## src/rtl/seq_det_pkg.sv

```systemverilog
// Shared types and helpers for the programmable serial pattern detector.
// len_mask returns a wide mask; callers size-cast it down to their pattern width.
package seq_det_pkg;

    typedef enum logic [1:0] {
        IDLE  = 2'b00,
        FILL  = 2'b01,
        HUNT  = 2'b10,
        MATCH = 2'b11
    } state_t;

    localparam int MASK_W = 64;

    function automatic logic [MASK_W-1:0] len_mask(input logic [31:0] len);
        logic [MASK_W-1:0] m;
        m = '0;
        for (int i = 0; i < MASK_W; i++) begin
            m[i] = (32'(i) < len);
        end
        return m;
    endfunction

    function automatic logic [31:0] sat_len(input logic [31:0] len, input logic [31:0] max_len);
        return (len > max_len) ? max_len : len;
    endfunction

endpackage

```

## src/rtl/seq_det_shift_hist.sv

```systemverilog
// Serial history shift register with a fill counter that saturates at MAX_LEN.
// restart zeroes the fill count while still shifting in the current bit.
module seq_det_shift_hist
    import seq_det_pkg::*;
#(
    parameter int MAX_LEN = 8
) (
    input  logic                             clk,
    input  logic                             reset_n,
    input  logic                             shift_en,
    input  logic                             clr,
    input  logic                             restart,
    input  logic                             data_in,
    output logic [MAX_LEN-1:0]               hist,
    output logic [$clog2(MAX_LEN+1)-1:0]     fill_cnt,
    output logic [MAX_LEN-1:0]               hist_next,
    output logic [$clog2(MAX_LEN+1)-1:0]     fill_next
);
    localparam int FILL_W = $clog2(MAX_LEN+1);
    localparam logic [FILL_W-1:0] FULL = FILL_W'(MAX_LEN);

    always_comb begin
        hist_next = {hist[MAX_LEN-2:0], data_in};
        fill_next = (fill_cnt == FULL) ? fill_cnt : fill_cnt + FILL_W'(1);
    end

    always_ff @(posedge clk or negedge reset_n) begin
        if (!reset_n) begin
            hist     <= '0;
            fill_cnt <= '0;
        end else if (clr) begin
            hist     <= '0;
            fill_cnt <= '0;
        end else if (shift_en) begin
            hist     <= hist_next;
            fill_cnt <= restart ? '0 : fill_next;
        end
    end

endmodule

```

## src/rtl/sequence_detector_prog.sv

```systemverilog
// Runtime-programmable serial pattern detector with overlap mode and a saturating match counter.
// Reset defaults behave as the legacy non-overlapping "0110" detector.
module sequence_detector_prog
    import seq_det_pkg::*;
#(
    parameter int                 MAX_LEN     = 8,
    parameter int                 CNT_W       = 16,
    parameter logic [MAX_LEN-1:0] DEF_PATTERN = MAX_LEN'(8'b0000_0110),
    parameter int                 DEF_LEN     = 4,
    parameter logic               DEF_OVERLAP = 1'b0
) (
    input  logic                           clk,
    input  logic                           reset_n,
    input  logic                           cfg_load,
    input  logic [MAX_LEN-1:0]             cfg_pattern,
    input  logic [$clog2(MAX_LEN+1)-1:0]   cfg_len,
    input  logic                           cfg_overlap,
    input  logic                           clear_count,
    input  logic                           valid_in,
    input  logic                           data_in,
    output logic                           detected,
    output logic [CNT_W-1:0]               match_count,
    output logic [1:0]                     state_o
);
    localparam int LEN_W = $clog2(MAX_LEN+1);
    localparam logic [LEN_W-1:0] DEF_LEN_SAT = LEN_W'(sat_len(32'(DEF_LEN), 32'(MAX_LEN)));

    logic [MAX_LEN-1:0] pattern_q;
    logic [LEN_W-1:0]   len_q;
    logic               overlap_q;
    state_t             state;

    logic [MAX_LEN-1:0] hist;
    logic [MAX_LEN-1:0] hist_next;
    logic [MAX_LEN-1:0] mask;
    logic [LEN_W-1:0]   fill_cnt;
    logic [LEN_W-1:0]   fill_next;
    logic [LEN_W-1:0]   cfg_len_sat;
    logic               beat;
    logic               hit;
    logic               restart;

    // A config load swallows any same-cycle data beat.
    assign beat        = valid_in & ~cfg_load;
    assign cfg_len_sat = LEN_W'(sat_len(32'(cfg_len), 32'(MAX_LEN)));
    assign mask        = MAX_LEN'(len_mask(32'(len_q)));
    assign hit         = beat && (len_q != '0) && (fill_next >= len_q) &&
                         (((hist_next ^ pattern_q) & mask) == '0);
    assign restart     = hit & ~overlap_q;
    assign state_o     = state;

    always_ff @(posedge clk or negedge reset_n) begin
        if (!reset_n) begin
            pattern_q <= DEF_PATTERN;
            len_q     <= DEF_LEN_SAT;
            overlap_q <= DEF_OVERLAP;
        end else if (cfg_load) begin
            pattern_q <= cfg_pattern;
            len_q     <= cfg_len_sat;
            overlap_q <= cfg_overlap;
        end
    end

    seq_det_shift_hist #(
        .MAX_LEN (MAX_LEN)
    ) u_hist (
        .clk       (clk),
        .reset_n   (reset_n),
        .shift_en  (beat),
        .clr       (cfg_load),
        .restart   (restart),
        .data_in   (data_in),
        .hist      (hist),
        .fill_cnt  (fill_cnt),
        .hist_next (hist_next),
        .fill_next (fill_next)
    );

    // IDLE after reset still hunts when the default length is nonzero.
    always_ff @(posedge clk or negedge reset_n) begin
        if (!reset_n) begin
            state    <= IDLE;
            detected <= 1'b0;
        end else if (cfg_load) begin
            state    <= (cfg_len_sat == '0) ? IDLE : FILL;
            detected <= 1'b0;
        end else if (len_q == '0) begin
            state    <= IDLE;
            detected <= 1'b0;
        end else if (hit) begin
            state    <= MATCH;
            detected <= 1'b1;
        end else begin
            detected <= 1'b0;
            if (beat) begin
                state <= (fill_next >= len_q) ? HUNT : FILL;
            end else if (state == MATCH) begin
                state <= (fill_cnt >= len_q) ? HUNT : FILL;
            end
        end
    end

    always_ff @(posedge clk or negedge reset_n) begin
        if (!reset_n) begin
            match_count <= '0;
        end else if (clear_count) begin
            match_count <= '0;
        end else if (detected && (match_count != '1)) begin
            match_count <= match_count + CNT_W'(1);
        end
    end

endmodule

```

## config.mk

```make
export PLATFORM = ihp-sg13g2
export DESIGN_NAME = sequence_detector_prog
export DESIGN_NICKNAME = d
export VERILOG_FILES = /design/src/rtl/seq_det_pkg.sv /design/src/rtl/seq_det_shift_hist.sv /design/src/rtl/sequence_detector_prog.sv
export SDC_FILE = /design/constraint.sdc
export NUM_CORES = 1
export LEC_CHECK = 0
export ABC_AREA = 1
export BUFFER_PORTS_ARGS = -buffer_cell sg13g2_buf_2
export CORE_MARGIN = 30
export CORE_UTILIZATION = 61
export DETAILED_ROUTE_END_ITERATION = 6
export PLACE_DENSITY = 0.95
export SLEW_MARGIN = 20
export SYNTH_ARGS = -nofsm -noshare
export SYNTH_HDL_FRONTEND = slang
export SYNTH_SLANG_ARGS = --single-unit
```

## constraint.sdc

```tcl
create_clock -name clk -period 4.3 [get_ports clk]
set_input_delay 0.215 -clock clk [delete_from_list [all_inputs] [get_ports clk]]
set_output_delay 0.215 -clock clk [all_outputs]
set_load 0.02 [all_outputs]
```

## After elaboration in Yosys (flattened, before gate mapping)

Cells that the tools add are included.
W data, S select, Z words.

| storage, ports and cells | value |
|---|---|
| register bits | 43 |
| input bits | 19 |
| output and inout port bits | 19 |
| logic and storage cells | 61 |

| operators by class | value |
|---|---|
| add/subtract/negate cells | 2 |
| order comparisons | 11 |
| equality and inequality tests | 3 |
| mux-type cells | 20 |
| bitwise operators | 6 |
| reduce and logical (&&, ||, !) cells | 11 |

Operators by type and width:

| kind | count |
|---|---|
| $mux W16 | 2 |
| $mux W4 | 5 |
| $add A16 B1 Y16 const B | 1 |
| $lt A3 B4 Y1 const A | 4 |
| $ne A16 B16 Y1 const B | 1 |
| $mux W2 | 7 |
| $mux W7 | 2 |
| $and A8 B8 Y8 | 1 |
| $ge A4 B4 Y1 | 2 |
| $logic_not A4 Y1 | 2 |
| $logic_not A8 Y1 | 1 |
| $lt A1 B4 Y1 const A | 2 |
| $lt A2 B4 Y1 const A | 2 |
| $xor A8 B8 Y8 | 1 |
| $reduce_bool A5 Y1 | 1 |
| $add A4 B1 Y4 const B | 1 |
| $eq A4 B4 Y1 const B | 1 |
| $gt A4 B4 Y1 const B | 1 |
| $logic_and A1 B1 Y1 | 4 |
| $mux W1 | 4 |
| $reduce_bool A2 Y1 | 2 |
| $reduce_bool A4 Y1 | 1 |
| $and A1 B1 Y1 | 2 |
| $eq A2 B2 Y1 const B | 1 |
| $not A1 Y1 | 2 |

## Longest topological paths before layout

Gate-level depths: netlist of run 1.

| logic depth | value |
|---|---|
| depth after elaboration | 9 |
| mapped depth | 13 |

## By module

A second synthesis of run 1 with hierarchy kept.

| unflattened totals | value |
|---|---|
| cell total of the unflattened synthesis | 300 |
| area, all modules | 4340.0 um2 |

Modules (own cells, without submodules):

| module | instances | cells each | area an instance (um2) | seq. area each (um2) |
|---|---|---|---|---|
| sequence_detector_prog | 1 | 233 | 3305.8 | 1567.6 |
| seq_det_shift_hist | 1 | 67 | 1034.2 | 587.9 |

## Worst setup path after synthesis of run 1

Ideal clock, no wire load.

| timing | value |
|---|---|
| path type | register to register |
| start | reg match_count[0] |
| end | reg match_count[14] |
| arrival | 1.544 ns |
| data required time | 4.181 ns |
| path slack | 2.636 ns |
| cell stages (with the launch flop) | 13 |
| path buffers | 1 |
| period minus slack after synthesis | 1.664 ns |
| path through | dfrbpq_1 -> nand2_2 -> nor3_2 -> nand4_1 -> nor3_2 -> nand4_1 -> nor3_2 -> nand3_1 -> nand2_2 -> nand2_2 -> buf_4 -> nand2_1 -> nand2_1 |

| between the ends | value |
|---|---|
| cells in the longest elaborated chain, start to end | 3 |
| elaborated cells on any way between the ends | 6 |
| those cells by class | add/sub (1); eq/ne (1); mux (2); reduce/logical (2) |

Ends and longest elaborated chain:

| element | RTL line | source |
|---|---|---|
| start, declared | sequence_detector_prog.sv:22 | `output logic [CNT_W-1:0] match_count,` |
| start signal, assigned | sequence_detector_prog.sv:109 | `match_count <= match_count + CNT_W'(1);` |
| $add A16 B1 Y16 or $ne A16 B16 Y1 (tied branches) | sequence_detector_prog.sv:109, sequence_detector_prog.sv:108 |  |
| $mux W16 or $logic_and A1 B1 Y1 (tied branches) | sequence_detector_prog.sv:108 | `end else if (detected && (match_count != '1)) begin` |
| $mux W16 or $reduce_bool A2 Y1 (tied branches) | - |  |

Parallel ways exist; a longest one is shown, timed or not. The select of a mux whose other input is x is not followed.
A chain may end at the register's enable or synchronous reset.

## Final worst setup path of run 1

| timing | value |
|---|---|
| start | reg match_count[0] |
| end | reg match_count[7] |

The elaborated chain is that of the path after synthesis.

==> results.cfg, run 1 <==
[floorplanning]
die_y_um = 142
die-area_um2 = 20300
chipWidth_um = 142
nWellTaps = 0
initial_core_util_pct = 63.5
core-area_um2 = 6520
io_pins = 38
num_rows = 21

[outcome]
outcome = finished, final reports clean

[power_and_ir_drop]
leakage_nw = 134
peakVddDrop_mv = 1.47
p_switching_mw = 0.132
p_total_mw = 0.789
seqPwrFrac_pct = 71.5
clockPowerShare_pct = 21.4
internal-power_mw = 0.657
p_per_area_nw_per_um2 = 168
comb_power_share_pct = 7.2
swShare_pct = 16.7

[place]
dp_hpwl_um = 6250
gp_congestion = 0.508
port_buffers = 37
dpl.cell_count = 330

[yosys]
ys_ff_latch = 43
yosysSeqAreaShare_pct = 50.9
ys.flop_type = dfrbpq_1
synth.avg_cell_area_um2 = 14.6
muxShareOfSynthArea_pct = 2.63
synth-simple-area-share_pct = 28.2
ys_warn_count = 1
synth_cells = 284
synth-xor-area-share_pct = 3.16
synth.distinct_cells = 20
syn_area_um2 = 4140
syn_nets = 303
synth_compound_area_share_pct = 8.33
synth_comb_area_leader = simple AND/OR/NAND/NOR gates

[sta]
hold_viol_final = 0
slew-limit-headroom_pct = 88.0
worstMarginPinSlew_ps = 302
period_needed_ps = 2090
finalCritPeriodShare_pct = 48.6
worst_clock_skew_ps = 4.12
tns_ps = 0
rsz0062_at_grt = false
setup_viol = 0
drv_fanout = 0
finalMaxSlewViolations = 0
fmax_mhz = 479

[global_route]
grt.overflow.total = 0
grt_max_degree = 9
grt_pass1_wl_um = 12600
track_usage_pct = 5.52
antenna_found_initial = 0
grt_pass1_vias = 1982

[setup_path]
worstSetupStartpoint = match_count[0]
critPathRequiredTime_ps = 4410
cp-start-kind = flop
setup.worst_path.end = match_count[7]
cp_slowest_stage_delay_ps = 250
cp_num_cells = 12
r2r_cells = 12
timing.rr.start = match_count[0]
path_buf_inv = 2
path_class = reg2reg
regToRegEndpoint = match_count[7]
r2r_slack_ps = 2210
crit_family = simple AND/OR/NAND/NOR gates
cp_data_arrival_time_ps = 2200
path_common_cell = nor3_2
worst-path-max-fanout = 7
crit_chain = nand2_2 > nor3_2 > nand4_1 > nor3_2 > nand4_1 > nor3_2 > nand3_1 > nand2_2 > buf_1 > buf_1 > nand3_1 > nand2_1
crit_path_end_kind = flop
crit_slowest_cell = nand4_1

[clock_network]
clk_latency_ps = 230
cts-root-buf = buf_4
cts_setup_buffers = 0
cts_resized = 0
ctsHoldBuffers = 0
clk_pin_slew_ps = 50
cts_sinks = 43
numCtsBuffers = 9
htree_num_levels = 3
cts_tree = done
clk_path_buf_depth = 2

[finish]
syn_to_final_growth_pct = 13.3
final_cell_mix = nand2_1 (58), inv_1 (45), dfrbpq_1 (43)
finalNonFillerCells = 344
final_common_cell = nand2_1
layout.nets = 360
drive_above_1_share_pct = 15.1
num_antenna_cells = 0

[route]
dr.pass1.iters = 4
drtIter0Drc = 148
routed_via_density = 6.09
num_vias = 2096
route.detailed.drc = 0
route.antenna.remaining_nets = 0
finalWirelength_um = 7880
wl_per_cell_um = 22.9

[flow_run]
maxCapViolations = 0

[worst_hold_path]
hp-class = in2reg
worstHoldStart = cfg_pattern[2]
## power groups by stage
stage	sequential (mW)	combinational, mW	clock, mW
after floorplan	0.569	0.0334	0
after global placement	0.570	0.0540	0
after detailed placement	0.570	0.0565	0
after CTS	0.564	0.0568	0.176
after global routing	0.565	0.0635	0.192
final	0.564	0.0567	0.169
## metal layers
layer | vias up | wire [µm] | track usage (%)
Metal1 | 1080 | - | -
Metal2 | 930 | 4020 | 14.4
Metal4 | 0 | 419 | 0.0908
Metal3 | 86 | 3430 | 8.27
Metal5 | - | 0 | 0
## worst reg2reg max path, stage delays in order (launching register included)
cell	delay [ps]
dfrbpq_1	240
nand2_2	90
nor3_2	130
nand4_1	210
nor3_2	160
nand4_1	250
nor3_2	160
nand3_1	160
nand2_2	100
buf_1	160
buf_1	160
nand3_1	90
nand2_1	50
## state kept, by name, summed over array words and instances (netlist names)
signal and count:
detected 1, len_q 4, match_count 16, overlap_q 1
pattern_q 8, state_o 2, u_hist.fill_cnt 4, u_hist.hist 7
## metrics by stage
step	area, µm²	utilization, %	hold slack, ps	setup slack, ps
floorplan	4140	-	272	2640
global placement	4530	69.5	289	2440
global route	4690	71.9	85.8	2000
detailed placement	4530	69.5	298	2260
finish	4690	71.9	113	2210
CTS	4690	71.9	99.9	2250
## synth_stat cells (all sizes together) (4+ instances only)
cell | count | share of area (%)
nand2 | 61 | 11
buf | 7 | 1.4
nand3 | 27 | 5.9
mux2 | 6 | 2.6
nor3 | 20 | 4.9
xnor2 | 6 | 2.1
o21ai | 26 | 5.7
inv | 40 | 5.3
a22oi | 5 | 1.3
nand4 | 4 | 1.1
nor2 | 28 | 4.9
a21oi | 6 | 1.3
dfrbpq | 43 | 51
## worst min-delay path by stage
stage / to / depth (start not counted)
6_report: pattern_q[2] / 2
5_1_grt: pattern_q[2] / 2
4_1_cts: pattern_q[2] / 2
3_5_place_dp: u_hist.hist[6] / 2
3_3_place_gp: u_hist.hist[6] / 2
2_1_floorplan: overlap_q / 2
## logic make-up after synthesis
kind of cell	count (synthesis)
XOR/XNOR	9
AND/OR/NAND/NOR	142
AO/OA/AOI/OAI	37
multiplexers	6
buffers and inverters	47
flip-flops	43
## layout make-up
cell class	count	area (µm²)
fill	325	1830
inverter	40	218
clock inverter	5	27.2
clock buffer	9	131
multi-input combinational	194	1750
sequential	43	2110
timing repair buffer	53	452
No activity file was read; power rests on OpenSTA's default activity.
==> run 2, diff against run 1 <==
--- a/config.mk
+++ b/config.mk
@@ -8,9 +8,9 @@
 export ABC_AREA = 1
 export BUFFER_PORTS_ARGS = -buffer_cell sg13g2_buf_2
 export CORE_MARGIN = 30
-export CORE_UTILIZATION = 61
+export CORE_UTILIZATION = 57
 export DETAILED_ROUTE_END_ITERATION = 6
-export PLACE_DENSITY = 0.95
+export PLACE_DENSITY = 0.94
 export SLEW_MARGIN = 20
 export SYNTH_ARGS = -nofsm -noshare
 export SYNTH_HDL_FRONTEND = slang
==> constraint.sdc (replaced) <==
create_clock -name clk -period 2.1 [get_ports clk]
set_input_delay 0.105 -clock clk [delete_from_list [all_inputs] [get_ports clk]]
set_output_delay 0.105 -clock clk [all_outputs]
set_load 0.02 [all_outputs]
==> run 2 against run 1 <==
Compared with the run above:
- global-route usage is 0.24 points lower
- critical path type unchanged
- largest power group unchanged
- clock power is 110% higher
- die area is 4.0% higher
- critical path depth stayed put
- final cell count is 1.7% higher
- maximum frequency is 12% higher
- setup slack worse by 2000 ps
- worst hold slack worse by 69 ps
- final area is 1.5% higher
- first-iteration DRC count is 14% higher
==> results.cfg, run 2 (synthesis gave the netlist of run 1 again) <==
[clock_network]
clk_latency_ps = 230
clk_path_buf_depth = 2
cts-root-buf = buf_4
cts_tree = done
htree_num_levels = 3
cts_resized = 0
clk_pin_slew_ps = 50
cts_sinks = 43
numCtsBuffers = 9

[setup_path]
crit_slowest_cell = dfrbpq_1
crit_chain = nand2_2 > nor3_2 > nand4_1 > nor3_2 > nand4_1 > buf_2 > nor3_2 > nand3_1 > nand2_2 > buf_1 > nand3_1 > nand2_1
timing.rr.start = match_count[0]
r2r_cells = 12
path_class = reg2reg
path_buf_inv = 2
r2r_slack_ps = 230
crit_path_end_kind = flop
crit_family = simple AND/OR/NAND/NOR gates
cp_num_cells = 12
worstSetupStartpoint = match_count[0]
cp-start-kind = flop
cp_slowest_stage_delay_ps = 230
critPathRequiredTime_ps = 2210
worst-path-max-fanout = 8
cp_data_arrival_time_ps = 1980
path_common_cell = nor3_2

[finish]
final_common_cell = nand2_1
design_area_um2 = 4760
fillers = 347
largest_register_ffs = 16
reg_top3 = match_count: 16 flops, pattern_q: 8 flops, u_hist.hist: 7 flops
num_antenna_cells = 0
top_register = match_count
layout.nets = 366
finalNonFillerCells = 350
syn_to_final_growth_pct = 15.0
drive_above_1_share_pct = 15.1
final_cell_mix = nand2_1 (58), inv_1 (45), dfrbpq_1 (43)

[route]
num_vias = 2126
wl_per_cell_um = 23.8
dr.pass1.iters = 4
finalWirelength_um = 8340
drtIter0Drc = 168
routed_via_density = 6.07
route.detailed.drc = 0
route.antenna.remaining_nets = 0

[sta]
setup_viol = 0
finalMaxSlewViolations = 0
tns_ps = 0
worst_clock_skew_ps = 3.95
holdWs_ps = 43.2
period_needed_ps = 1870
worstMarginPinSlew_ps = 359
finalCritPeriodShare_pct = 88.8
rsz0062_at_grt = false
hold_viol_final = 0
drv_fanout = 0
fmax_mhz = 536
slew-limit-headroom_pct = 85.7

[outcome]
outcome = finished, final reports clean

[global_route]
grt_pass1_wl_um = 12700
antenna_found_initial = 0
grt_max_degree = 9
grt.overflow.total = 0
grt_pass1_vias = 1956
track_usage_pct = 5.28

[power_and_ir_drop]
leakage_nw = 166
p_total_mw = 1.63
peakVddDrop_mv = 4.97
p_per_area_nw_per_um2 = 343

[place]
dp_hpwl_um = 6290
dpl_cell_area_um2 = 4540
dpl.cell_count = 331
gp_congestion = 0.512
port_buffers = 37

[flow_run]
maxCapViolations = 0

[worst_hold_path]
hp-class = in2reg
worstHoldStart = cfg_len[1]
hold_path_depth = 3

[floorplanning]
io_pins = 38
chipWidth_um = 145
core-area_um2 = 7030
nWellTaps = 0
num_rows = 22
initial_core_util_pct = 58.9
die_y_um = 145
die-area_um2 = 21100
run 2: cell types whose count changed in the layout (fill, tap and decap cells not counted):
cell / previous run / this run
buf_2: 37 / 38
buf_1: 16 / 18
dlygate4sd3_1: 0 / 3
run 2: report_power, final:
group / internal (mW) / total (mW) / switching [mW]
logic: 0.0495 / 0.124 / 0.0749
clock network: 0.165 / 0.352 / 0.187
registers: 1.13 / 1.15 / 0.0200
run 2: layout make-up:
class | count | area [µm²] | share of cell area, %
flip-flops and latches | 43 | 2110 | 44.3
multi-input cells | 194 | 1750 | 36.8
repair buffers | 59 | 524 | 11.0
inverters | 40 | 218 | 4.57
clock buffers | 9 | 131 | 2.74
clock inverters | 5 | 27.2 | 0.572
run 2: worst reg2reg max path: stages (launching register included):
cell and delay, ps:
dfrbpq_1 230, nand2_2 90, nor3_2 120, nand4_1 200, nor3_2 180, nand4_1 150
buf_2 110, nor3_2 100, nand3_1 150, nand2_2 80, buf_1 160, nand3_1 110
nand2_1 60
run 2: final timing paths:
| check | endpoint |
|---|---|
| min in group asynchronous | pattern_q[1] |
| setup / recovery | match_count[3] |
| hold / removal | len_q[1] |
| hold reg to reg | overlap_q |
| max in group asynchronous | match_count[6] |
| setup reg to reg | match_count[3] |
run 2: metal layers:
layer / wire, µm / up-vias / global-route usage (%)
Metal3: 3650 / 83 / 7.96
Metal4: 494 / 2 / 0.105
Metal5: 10 / - / 0
Metal1: - / 1093 / -
Metal2: 4180 / 948 / 13.7
run 2: stage by stage:
step                util (%)  setup slack, ps
finish                  67.7              235
global route            67.7             24.8
CTS                     67.5              213
detailed placement      64.6              265
global placement        64.6              391
floorplan                  -              436
run 2: timing repair:
action                                  in CTS  in global routing
setup buffers                                0                  2
endpoints found under the hold margin        3                  0
endpoints found under the setup margin       0                 15
hold buffers                                 3                  0
==> run 3, diff against run 2 <==
--- a/config.mk
+++ b/config.mk
@@ -7,10 +7,11 @@
 export LEC_CHECK = 0
 export ABC_AREA = 1
 export BUFFER_PORTS_ARGS = -buffer_cell sg13g2_buf_2
-export CORE_MARGIN = 30
-export CORE_UTILIZATION = 57
+export CORE_MARGIN = 20
+export CORE_UTILIZATION = 51
 export DETAILED_ROUTE_END_ITERATION = 6
-export PLACE_DENSITY = 0.94
+export PLACE_DENSITY = 0.89
+export SETUP_SLACK_MARGIN = 0.02
 export SLEW_MARGIN = 20
 export SYNTH_ARGS = -nofsm -noshare
 export SYNTH_HDL_FRONTEND = slang
==> constraint.sdc (replaced) <==
create_clock -name clk -period 1.6 [get_ports clk]
set_input_delay 0.08 -clock clk [delete_from_list [all_inputs] [get_ports clk]]
set_output_delay 0.08 -clock clk [all_outputs]
set_load 0.02 [all_outputs]
==> run 3 against run 2 <==
Compared with the run above:
- critical path depth unchanged
- maximum frequency up 18%
- die area down 20%
- utilization down 3.3 points
- non-clock buffer count up 21
==> results.cfg, run 3 (synthesis gave the netlist of run 1 again) <==
[global_route]
antenna_found_initial = 0
track_usage_pct = 6.69
grt_max_degree = 9
grt_pass1_vias = 2084
grt_pass1_wl_um = 12900
grt.overflow.total = 0

[finish]
final_cell_mix = nand2_1 (52), inv_1 (45), dfrbpq_1 (39)
regArea_um2 = 2110
design_area_um2 = 5030
drive_above_1_share_pct = 18.5
reg_top3 = match_count: 16 flops, pattern_q: 8 flops, u_hist.hist: 7 flops
layout.nets = 387
largest_register_ffs = 16
syn_to_final_growth_pct = 21.6
top_register = match_count
fillers = 392
multi_input_area_um2 = 1800
num_antenna_cells = 0
final_common_cell = nand2_1

[setup_path]
crit_path_end_kind = flop
cp-start-kind = flop
worst-path-max-fanout = 6
path_class = reg2reg
critPathRequiredTime_ps = 1720
cp_data_arrival_time_ps = 1700

[route]
wl_per_cell_um = 22.4
route.antenna.remaining_nets = 0
finalWirelength_um = 8350
dr.pass1.iters = 4
drtIter0Drc = 115
num_vias = 2193
route.detailed.drc = 0
routed_via_density = 5.88

[clock_network]
clk_pin_slew_ps = 50
clk_latency_ps = 230
cts_sinks = 43
htree_num_levels = 3
cts-root-buf = buf_4
cts_tree = done
clk_path_buf_depth = 2
numCtsBuffers = 9

[power_and_ir_drop]
peakVddDrop_mv = 6.05
p_per_area_nw_per_um2 = 432
leakage_nw = 202

[sta]
period_needed_ps = 1580
holdWs_ps = 30.7
fmax_mhz = 632
rsz0062_at_grt = true
worstMarginPinSlew_ps = 292
hold_viol_final = 0
drv_fanout = 0
setup_viol = 0
worst_clock_skew_ps = 1.83
finalCritPeriodShare_pct = 98.9
finalMaxSlewViolations = 0
slew-limit-headroom_pct = 88.4

[floorplanning]
nWellTaps = 0
chipWidth_um = 130
io_pins = 38
num_rows = 23
core-area_um2 = 7800
die-area_um2 = 16900
initial_core_util_pct = 53.0
die_y_um = 130

[outcome]
outcome = finished, final reports clean

[place]
dpl_cell_area_um2 = 4570
dp_hpwl_um = 5960
gp_congestion = 0.512
port_buffers = 37

[flow_run]
maxCapViolations = 0

[worst_hold_path]
hp-class = in2reg
## run 3: cell count changes in the layout (fill, tap and decap cells not counted), sizes merged
cell	change
buf	+21
dlygate4sd3	+2
## run 3: per-layer routing
metal	up-vias	track usage, %	wire length, µm	part of all wire (%)
Metal1	1134	-	-	-
Metal2	988	17.8	4480	54
Metal3	71	9.97	3490	42
Metal4	0	0	381	4.6
Metal5	-	0	0	0
## run 3: repair_timing
item,in CTS,in global routing
hold endpoints to repair,5,0
setup buffers,14,6
hold buffers,5,0
resized for setup,0,14
setup endpoints to repair,10,16
pin swaps,2,6
## run 3: layout make-up
type	count	area share [%]
flip-flops and latches	43	42.0
multi-input cells	194	35.7
repair buffers	80	14.5
clock buffers	11	2.88
inverters	40	4.33
clock inverters	5	0.541
## run 3: worst paths after layout
| check | from | end | slack [ps] | cells after the start |
|---|---|---|---|---|
| worst max-delay path | match_count[1] | match_count[12] | 20 | 12 |
| worst min-delay path | cfg_len[0] | len_q[0] | 30 | 3 |
| worst max register to register | match_count[1] | match_count[12] | 20 | 12 |
| worst min register to register | overlap_q | overlap_q | 310 | 2 |
| max in group asynchronous | reset_n | len_q[3] | 990 | 3 |
| min in group asynchronous | reset_n | overlap_q | 90 | 1 |
## run 3: through the flow
stage	setup TNS, ps	power [mW]	util (%)	std cells	setup slack (ps)
3_3_place_gp	0	1.68	58.6	334	110
5_1_grt	-1580	2.25	64.5	373	-126
2_1_floorplan	-102	1.62	-	284	-10.6
6_report	0	2.17	64.5	373	17.0
3_5_place_dp	0	1.69	58.6	334	26.5
4_1_cts	0	2.17	63.1	369	21.4
## run 3: report_power, final
part	switching, mW	internal, mW
logic	0.0955	0.0711
clock network	0.261	0.230
registers	0.0252	1.49
## run 3: worst max-delay path, cell delays in order, from the launching register on
cell,delay [ps]
dfrbpq_2,210
nand2_2,60
nor3_2,110
nand4_1,170
nor3_2,160
nand4_1,160
nor3_2,120
nand3_1,130
nand2_2,90
nand2_2,80
buf_4,100
nand2_1,40
nand2_1,50
